### config.mk
export PLATFORM = ihp-sg13g2
export DESIGN_NAME = li_sequencer
export DESIGN_NICKNAME = d
export VERILOG_FILES = /design/src/rtl/li_sequencer.sv
export SDC_FILE = /design/constraint.sdc
export NUM_CORES = 1
export LEC_CHECK = 0
export BUFFER_PORTS_ARGS = -buffer_cell sg13g2_buf_2
export CAP_MARGIN = 10
export CORE_AREA = 20 20 140 143
export CTS_CLUSTER_DIAMETER = 150
export DETAILED_ROUTE_END_ITERATION = 8
export DIE_AREA = 0 0 160 163
export PLACE_DENSITY_LB_ADDON = 0.12
export SYNTH_ARGS = -nofsm -noshare
export SYNTH_HDL_FRONTEND = slang
export SYNTH_SLANG_ARGS = --single-unit
### constraint.sdc
create_clock -name clk -period 1.9 [get_ports clk]
set_clock_uncertainty 0.1 [all_clocks]
set_input_delay 0.57 -clock clk [delete_from_list [all_inputs] [get_ports clk]]
set_output_delay 0.57 -clock clk [all_outputs]
set_load 0.02 [all_outputs]
### src/rtl/li_sequencer.sv
// Expands a 32-bit load-immediate into lui/addiu words (one or two).
// Latency: first word valid the cycle after accept; one word per out handshake.
// Backpressure: out_instr/out_last held while out_ready low; in_ready only in IDLE.
module li_sequencer #(
    parameter logic [5:0] OPC_ADDIU    = 6'b001001,
    parameter logic [5:0] OPC_LUI      = 6'b001111,
    parameter bit         DROP_ZERO_RT = 1'b1
) (
    input  logic        clk,
    input  logic        rst_n,
    input  logic        in_valid,
    output logic        in_ready,
    input  logic [31:0] in_value,
    input  logic [4:0]  in_rt,
    output logic        out_valid,
    input  logic        out_ready,
    output logic [31:0] out_instr,
    output logic        out_last
);

    typedef enum logic [1:0] {IDLE, EMIT1, EMIT2} state_t;

    state_t      state_q, state_d;
    logic [4:0]  rt_q, rt_d;
    logic [15:0] lo_q, lo_d;
    logic        two_q, two_d;
    logic [31:0] instr_q, instr_d;
    logic        last_q, last_d;

    logic [15:0] v_lo, v_hi, hiadj;
    logic        fits16, accept, drop;

    assign v_lo   = in_value[15:0];
    assign v_hi   = in_value[31:16];
    // The low half is sign-extended by addiu, so lui must pre-compensate by +1
    // when bit 15 is set; the 16-bit wrap is exact modulo 2^32.
    assign hiadj  = v_hi + {15'd0, v_lo[15]};
    // A lone addiu suffices when the value is its own sign-extended low half.
    assign fits16 = (&in_value[31:15]) || (~|in_value[31:15]);
    assign accept = in_valid && (state_q == IDLE);
    assign drop   = DROP_ZERO_RT && (in_rt == 5'd0);

    assign in_ready  = (state_q == IDLE);
    assign out_valid = (state_q != IDLE);
    assign out_instr = instr_q;
    assign out_last  = last_q;

    // State register and latched plan/output word.
    always_ff @(posedge clk) begin
        if (!rst_n) begin
            state_q <= IDLE;
            rt_q    <= 5'd0;
            lo_q    <= 16'd0;
            two_q   <= 1'b0;
            instr_q <= 32'd0;
            last_q  <= 1'b0;
        end else begin
            state_q <= state_d;
            rt_q    <= rt_d;
            lo_q    <= lo_d;
            two_q   <= two_d;
            instr_q <= instr_d;
            last_q  <= last_d;
        end
    end

    // Next-state: plan the sequence at accept, advance on each out handshake.
    always_comb begin
        state_d = state_q;
        rt_d    = rt_q;
        lo_d    = lo_q;
        two_d   = two_q;
        instr_d = instr_q;
        last_d  = last_q;
        case (state_q)
            IDLE: begin
                if (accept && !drop) begin
                    state_d = EMIT1;
                    rt_d    = in_rt;
                    lo_d    = v_lo;
                    if (fits16) begin
                        instr_d = {OPC_ADDIU, 5'd0, in_rt, v_lo};
                        two_d   = 1'b0;
                        last_d  = 1'b1;
                    end else if (v_lo == 16'd0) begin
                        instr_d = {OPC_LUI, 5'd0, in_rt, v_hi};
                        two_d   = 1'b0;
                        last_d  = 1'b1;
                    end else begin
                        instr_d = {OPC_LUI, 5'd0, in_rt, hiadj};
                        two_d   = 1'b1;
                        last_d  = 1'b0;
                    end
                end
            end
            EMIT1: begin
                if (out_ready) begin
                    if (two_q) begin
                        state_d = EMIT2;
                        instr_d = {OPC_ADDIU, rt_q, rt_q, lo_q};
                        last_d  = 1'b1;
                    end else begin
                        state_d = IDLE;
                        instr_d = 32'd0;
                        last_d  = 1'b0;
                    end
                end
            end
            EMIT2: begin
                if (out_ready) begin
                    state_d = IDLE;
                    instr_d = 32'd0;
                    last_d  = 1'b0;
                end
            end
            default: begin
                state_d = IDLE;
            end
        endcase
    end

endmodule

---- Word level (Yosys, flattened, before mapping) ----
Index checks and enable logic that the tools add are counted.
operators by class
  magnitude comparators ................... 0
  reductions and logical operators ........ 15
  mux-type cells .......................... 21
  $add $sub $neg .......................... 1
  shifts and indexed selects .............. 0
  bitwise gates (word level) .............. 0
  div/mod/pow operators ................... 0
  equal/unequal tests ..................... 5
  multiply operators ...................... 0
operators with widths
  kind                count
  $mux 32             3
  $pmux 32 s3         1
  $mux 30             1
  $mux 29             1
  $reduce_and 17->1   1
  $reduce_or 17->1    1
  $add 16x1->16       1
  $logic_not 16->1    1
  $mux 16             1
  $mux 1              8
  $mux 2              4
  $pmux 2 s3          1
  $logic_not 5->1     1
  $ne 2x2->1 const B  2
  $reduce_and 4->1    1
  $pmux 1 s3          1
  $reduce_and 3->1    1
  $reduce_bool 3->1   1
  $eq 2x1->1 const B  1
  $eq 2x2->1 const B  1
  $logic_and 1x1->1   2
  $logic_not 1->1     2
  $logic_not 2->1     1
  $ne 2x1->1 const B  1
  other kinds (3)     3
word-level totals
  memories ................................ 0
  input bits .............................. 41
  bits in latches ......................... 0
  register bits after elaboration ......... 57
  bits in writable memories ............... 0
  ROM bits ................................ 0

---- Logic depth before layout (Yosys ltp) ----
Gate-level depths: netlist of run 1.
  word-level depth ........................ 6
  mapped depth ............................ 8
  mapped depth without buffers ............ 5

---- Worst setup path after synthesis of run 1 ----
OpenSTA, ideal clock, no wires.
  path type ............................... input-to-reg
  start point ............................. input port in_value[25]
  end point ............................... register instr_q[13], in the netlist out_instr[13]
  data required time ...................... 1.671 ns
  setup time .............................. 0.129 ns
  stages .................................. 7
  arrival time ............................ 1.443 ns
  slack ................................... 0.228 ns
  path through ............................ nand4_1 > nor4_2 > a22oi_1 > buf_4 > buf_8 > or4_1 > o21ai_1
between the ends
  word-level cells in the longest chain between the ends .. 6
ends and longest elaborated chain
  what                                                                   line  RTL
  start, declared                                                        13    input logic [31:0] in_value,
  parallel branches: the longest is 3 deep, another holds $add 16x1->16  -
  $mux 29 (*)                                                            81    if (fits16) begin
  $mux 32 (*)                                                            77    if (accept && !drop) begin
  $pmux 32 s3 (*)                                                        75    case (state_q)
  end signal, assigned                                                   62    instr_q <= instr_d;
  end, declared                                                          27    logic [31:0] instr_q, instr_d;
Mark *: on every way between the ends. The select of a mux whose other input is x is not followed.
A chain may end at the register's enable or synchronous reset.

---- Final worst setup path of run 1 ----
  start point ............................. input port in_rt[2]
  end point ............................... register instr_q[12], in the netlist out_instr[12]
between the ends
  word-level cells in the longest chain between the ends .. 5
ends and longest elaborated chain
  what                        line  RTL
  start, declared             14    input logic [4:0] in_rt,
  $logic_not 5->1             41    assign drop = DROP_ZERO_RT && (in_rt == 5'd0);
  $logic_not 1->1             77
  $logic_and 1x1->1           77
  $ne 2x1->1 (no line)        -
  $reduce_and 4->1 (no line)  -
No other way between the ends.

==> results of run 1 <==
-- placed cells by master, fill, tap and decap left out, types with 5 or more instances in the layout --
master,synthesis,final
buf_1,19,43
o21ai_1,17,17
tiehi,1,53
nand2_1,51,51
a221oi_1,15,15
nor4_1,12,12
nor3_1,9,9
inv_1,33,36
buf_4,3,12
a21o_1,5,5
nand3_1,15,15
a22oi_1,13,13
buf_2,8,75
or4_2,5,5
and3_1,5,5
a21oi_1,39,39
xnor2_1,7,7
xor2_1,8,8
dfrbpq_1,53,53
nor2_1,11,11
and2_1,15,15
-- path summary, 6_finish.rpt --
path,startpoint,endpoint,slack [ns]
setup / recovery,in_rt[2],out_instr[12]$_SDFFE_PN0P_,0.26
hold reg to reg,out_instr[22]$_SDFFE_PN0P_,out_instr[22]$_SDFFE_PN0P_,0.20
setup reg to reg,state_q[1]$_SDFFE_PN0P_,out_instr[23]$_SDFFE_PN0P_,0.39
hold / removal,out_instr[22]$_SDFFE_PN0P_,out_instr[22]$_SDFFE_PN0P_,0.20
-- metal layers --
metal,wire (um),up-vias
Metal2,7240,1330
Metal5,57,-
Metal3,5890,62
Metal4,300,6
Metal1,-,1585
-- cell families after synthesis --
group,Yosys count,share of synthesized area [%]
mux,4,1.28
flops,53,45.9
buf+inv,65,8.51
other cells,2,0.257
xor+xnor,15,3.85
simple gates,142,23.2
compound gates,91,17.0
-- sequential cells by signal, indices dropped and copies added (netlist names) --
signal	cells
out_instr	28
two_q	1
out_last	1
state_q	2
lo_q	16
rt_q	5
-- power by group --
| part | internal, mW | switching [mW] |
|---|---|---|
| sequential | 1.59 | 0.0279 |
| combinational | 0.130 | 0.208 |
| clock | 0.180 | 0.252 |
-- worst max-delay path, delay by kind of cell --
kind | cells | cell delay [ns]
buf+inv | 2 | 0.25
simple gates | 2 | 0.41
compound gates | 3 | 0.42
-- cell type report --
type                    count  area (sq um)  share of cell area (%)
flip-flops and latches     53          2600                    37.5
multi-input cells         252          2560                    37.0
repair buffers            121          1040                    15.0
tie cells                  55           399                    5.77
inverters                  33           180                    2.60
clock buffers               9           131                    1.89
clock inverters             3          16.3                   0.236
==> results.sh, run 1 <==
export IMPL_status="finished clean"
export IMPL_root_buffer="buf_4"
export IMPL_setup_viol=0
export IMPL_nets=566
export IMPL_place_area_sq_um=6770
export IMPL_nWellTaps=0
export IMPL_rsz0062_at_grt="false"
export IMPL_netlist_instances=372
export IMPL_yosys_area_top_type="dfrbpq_1"
export IMPL_detail_route_antenna_nets=0
export IMPL_period_needed_ns=1.64
export IMPL_htree_num_levels=3
export IMPL_cts_setup_buffers=0
export IMPL_gr_usage_metal3_pct=11.2
export IMPL_setup_tns_ns=0
export IMPL_slew_viol_final=0
export IMPL_cp_max_fo=7
export IMPL_start_util_pct=40.4
export IMPL_metal4_usage_pct=0
export IMPL_synth_top_area_share_pct=45.9
export IMPL_fin_crit_sh_pct=86.4
export IMPL_grt_pass1_vias=3145
export IMPL_cpPeakStageDelay_ns=0.22
export IMPL_synth_distinct_cells=34
export IMPL_via_per_inst=5.67
export IMPL_via_count=2983
export IMPL_crit_top_cell="a221oi_1"
export IMPL_layout_cells_non_filler=526
export IMPL_coreArea_sq_um=14000
export IMPL_n_antenna_cell=0
export IMPL_io_buffers=73
export IMPL_grt_pass1_wl_um=20500
export IMPL_wl_um=13500
export IMPL_max_slew_margin_pct=89.2
export IMPL_synth_seq_area_share_pct=45.9
export IMPL_postCtsHoldBufs=0
export IMPL_drt_iter0_drc=164
export IMPL_grt_max_degree=9
export IMPL_yosys_warnings=1
export IMPL_fillCellCount=895
export IMPL_grt_total_usage_pct=7.02
export IMPL_cts_resized_gates=0
export IMPL_stdcell_area_sq_um=6920
export IMPL_drv_fanout=0
export IMPL_irDropWorstVdd_mv=3.03
export IMPL_clk_pin_slew_worst_paths_ns=0.05
export IMPL_overflow=0
export IMPL_gp_congestion=0.534
export IMPL_layout_drive_gt1_share_pct=18.3
export IMPL_cp_arrival_ns=1.65
export IMPL_cp_end_kind="register"
export IMPL_path_cells="buf_2 > nor4_1 > nand2b_1 > buf_1 > a221oi_1 > a221oi_1 > o21ai_1"
export IMPL_post_place_cells=514
export IMPL_p_leak_nw=459
export IMPL_worstMarginPinSlew_ns=0.270
export IMPL_dpl_worst_slack_ns=0.00707
export IMPL_ff2ff_path_depth=6
export IMPL_fin_ws_ns=0.258
export IMPL_powerDensity_nw_per_um2=345
export IMPL_cp_slowest_cell="a221oi_1"
export IMPL_firstDrtPassIters=5
export IMPL_dp_hpwl_um=11100
export IMPL_antenna_found_initial=0
export IMPL_maxCapViolCount=0
export IMPL_use_metal2_pct=17.8
export IMPL_cts_inserted_buffers=9
export IMPL_die_area_sq_um=26100
export IMPL_timing_fmax_mhz=609
export IMPL_crit_type="primary input to register"
export IMPL_avgSynthCellArea_sq_um=15.2
export IMPL_grt_busiest_layer="Metal2"
export IMPL_hold_path_depth=2
export IMPL_synth_seq_cells=53
export IMPL_drc=0
export IMPL_cts_tree="done"
export IMPL_hold_slack_ns=0.201
export IMPL_crit_required_ns=1.91
export IMPL_clkLatencyLatePin_ns=0.24
export IMPL_clock_sinks=53
export IMPL_synth_area_sq_um=5650
export IMPL_core_rowCount=31
export IMPL_routedWlPerCell_um=25.6
export IMPL_yosys_cell_count_top_type="dfrbpq_1"
export IMPL_startpoint_type="primary input"
export IMPL_synthFlopType="dfrbpq_1"
export IMPL_area_growth_pct=22.4
export IMPL_ctsLongestPathBuffers=2
export IMPL_die_y_um=163
export IMPL_die_w_um=160
export IMPL_synthTopCellsByCount="dfrbpq_1, nand2_1, a21oi_1"
export IMPL_io_pins=76
export IMPL_synth_area_leaders="dfrbpq_1, nand2_1, a21oi_1, a221oi_1, inv_1"
export IMPL_hold_path_class="register to register"
export IMPL_finalHoldViolations=0
export IMPL_power_mw=2.39
export IMPL_fin_util_pct=49.4
No activity file was read; power rests on OpenSTA's default activity.
==> run 2: changes to the inputs <==
Settings changed: CORE_AREA 20 20 140 143 to 30 30 150 153, CTS_BUF_LIST set to sg13g2_buf_2, DIE_AREA 0 0 160 163 to 0 0 180 183, GPL_ROUTABILITY_DRIVEN set to 0.
==> results.sh, run 2 (synthesis gave the netlist of run 1 again) <==
export IMPL_status="finished clean"
export IMPL_start_util_pct=39.1
export IMPL_maxCapViolCount=0
export IMPL_postCtsHoldBufs=0
export IMPL_die_y_um=183
export IMPL_grt_total_usage_pct=5.71
export IMPL_cp_arrival_ns=1.67
export IMPL_ctsLongestPathBuffers=2
export IMPL_cts_resized_gates=0
export IMPL_crit_type="primary input to register"
export IMPL_hold_path_class="register to register"
export IMPL_final_common_cell="buf_2"
export IMPL_combinationalPowerShare_pct=14.9
export IMPL_drc=0
export IMPL_drt_iter0_drc=127
export IMPL_metal3_length_um=6390
export IMPL_rsz0062_at_grt="false"
export IMPL_die_area_sq_um=32900
export IMPL_p_clk_share_pct=15.1
export IMPL_switching_share_pct=21.0
export IMPL_powerDensity_nw_per_um2=333
export IMPL_path_cells="buf_2 > nand4_1 > buf_1 > buf_1 > nor4_1 > xor2_1 > a221oi_1 > o21ai_1"
export IMPL_clk_pin_slew_worst_paths_ns=0.09
export IMPL_grt_pass1_vias=3073
export IMPL_period_needed_ns=1.62
export IMPL_drt_metal2_wl_um=7380
export IMPL_nWellTaps=0
export IMPL_layout_drive_gt1_share_pct=18.4
export IMPL_io_pins=76
export IMPL_irDropWorstVdd_mv=6.69
export IMPL_worstMarginPinSlew_ns=0.255
export IMPL_overflow=0
export IMPL_p_sw_mw=0.483
export IMPL_cp_max_fo=8
export IMPL_crit_top_cell="buf_1"
export IMPL_firstDrtPassIters=4
export IMPL_crit_required_ns=1.95
export IMPL_startpoint_type="primary input"
export IMPL_setup_tns_ns=0
export IMPL_dp_hpwl_um=11700
export IMPL_max_slew_margin_pct=89.8
export IMPL_largest_register_ffs=28
export IMPL_seqPwrFrac_pct=70.0
export IMPL_timing_fmax_mhz=617
export IMPL_coreArea_sq_um=14500
export IMPL_finalHoldViolations=0
export IMPL_cts_tree="done"
export IMPL_core_rowCount=32
export IMPL_cts_inserted_buffers=9
export IMPL_cts_setup_buffers=0
export IMPL_via_per_inst=5.59
export IMPL_p_int_mw=1.81
export IMPL_mostFrequentLayoutCells="buf_2, dfrbpq_1, tiehi"
export IMPL_drv_fanout=0
export IMPL_via_count=2953
export IMPL_fin_crit_sh_pct=85.3
export IMPL_dpl_worst_slack_ns=-0.00161
export IMPL_clock_sinks=53
export IMPL_die_w_um=180
export IMPL_routedWlPerCell_um=26.7
export IMPL_p_leak_nw=490
export IMPL_grt_pass1_wl_um=21300
export IMPL_io_buffers=73
export IMPL_cpPeakStageDelay_ns=0.19
export IMPL_root_buffer="buf_2"
export IMPL_clkLatencyLatePin_ns=0.27
export IMPL_cp_end_kind="register"
export IMPL_cp_slowest_cell="buf_1"
export IMPL_setup_viol=0
export IMPL_wl_metal4_um=328
export IMPL_detail_route_antenna_nets=0
export IMPL_htree_num_levels=3
export IMPL_fin_ws_ns=0.279
export IMPL_antenna_found_initial=0
export IMPL_slew_viol_final=0
export IMPL_grt_max_degree=9
export IMPL_n_antenna_cell=0
export IMPL_nets=568
export IMPL_wl_um=14100
export IMPL_area_growth_pct=21.8
==> run 2: metrics by stage <==
stage	std cells	power [mW]	instance area, sq um	utilization [%]	hold WS [ns]
2_1_floorplan	425	1.83	6040	-	0.177
3_3_place_gp	516	1.98	6790	47.0	0.186
3_5_place_dp	516	1.99	6790	47.0	0.187
4_1_cts	528	2.31	6890	47.6	0.210
5_1_grt	528	2.39	6890	47.6	0.229
6_report	528	2.29	6890	47.6	0.205
==> run 2: final timing paths <==
check | startpoint | endpoint | slack [ns] | depth (start not counted)
max reg2reg | state_q[1]$_SDFFE_PN0P_ | out_instr[11]$_SDFFE_PN0P_ | 0.31 | 7
max | in_value[16] | out_instr[11]$_SDFFE_PN0P_ | 0.28 | 8
min reg2reg | out_instr[25]$_SDFFE_PN0P_ | out_instr[25]$_SDFFE_PN0P_ | 0.20 | 2
min | out_instr[25]$_SDFFE_PN0P_ | out_instr[25]$_SDFFE_PN0P_ | 0.20 | 2
==> run 2: layer usage <==
metal	global-route usage, %	part of all wire (%)
Metal2	14.0	52
Metal3	9.32	45
Metal4	0.0807	2.3
Metal5	0	0.021
==> run 2: final cells by class <==
type,count,area (sq um)
clock buffer,9,81.6
clock inverter,3,16.3
fill,929,7570
inverter,33,180
multi-input combinational,252,2560
sequential,53,2600
tie,55,399
timing repair buffer,123,1050
==> run 2: worst max-delay path: cells and delay by family <==
family | cells | cell delay (ns)
xor+xnor | 1 | 0.15
simple gates | 2 | 0.36
compound gates | 2 | 0.19
buf+inv | 3 | 0.40
==> run 2: power by group through the flow <==
| stage | Combinational (mW) | Clock [mW] | Sequential [mW] |
|---|---|---|---|
| after CTS | 0.347 | 0.365 | 1.60 |
| after floorplan | 0.177 | 0 | 1.65 |
| after global routing | 0.380 | 0.402 | 1.60 |
| after detailed placement | 0.346 | 0 | 1.64 |
| final | 0.342 | 0.346 | 1.60 |
| after global placement | 0.343 | 0 | 1.64 |
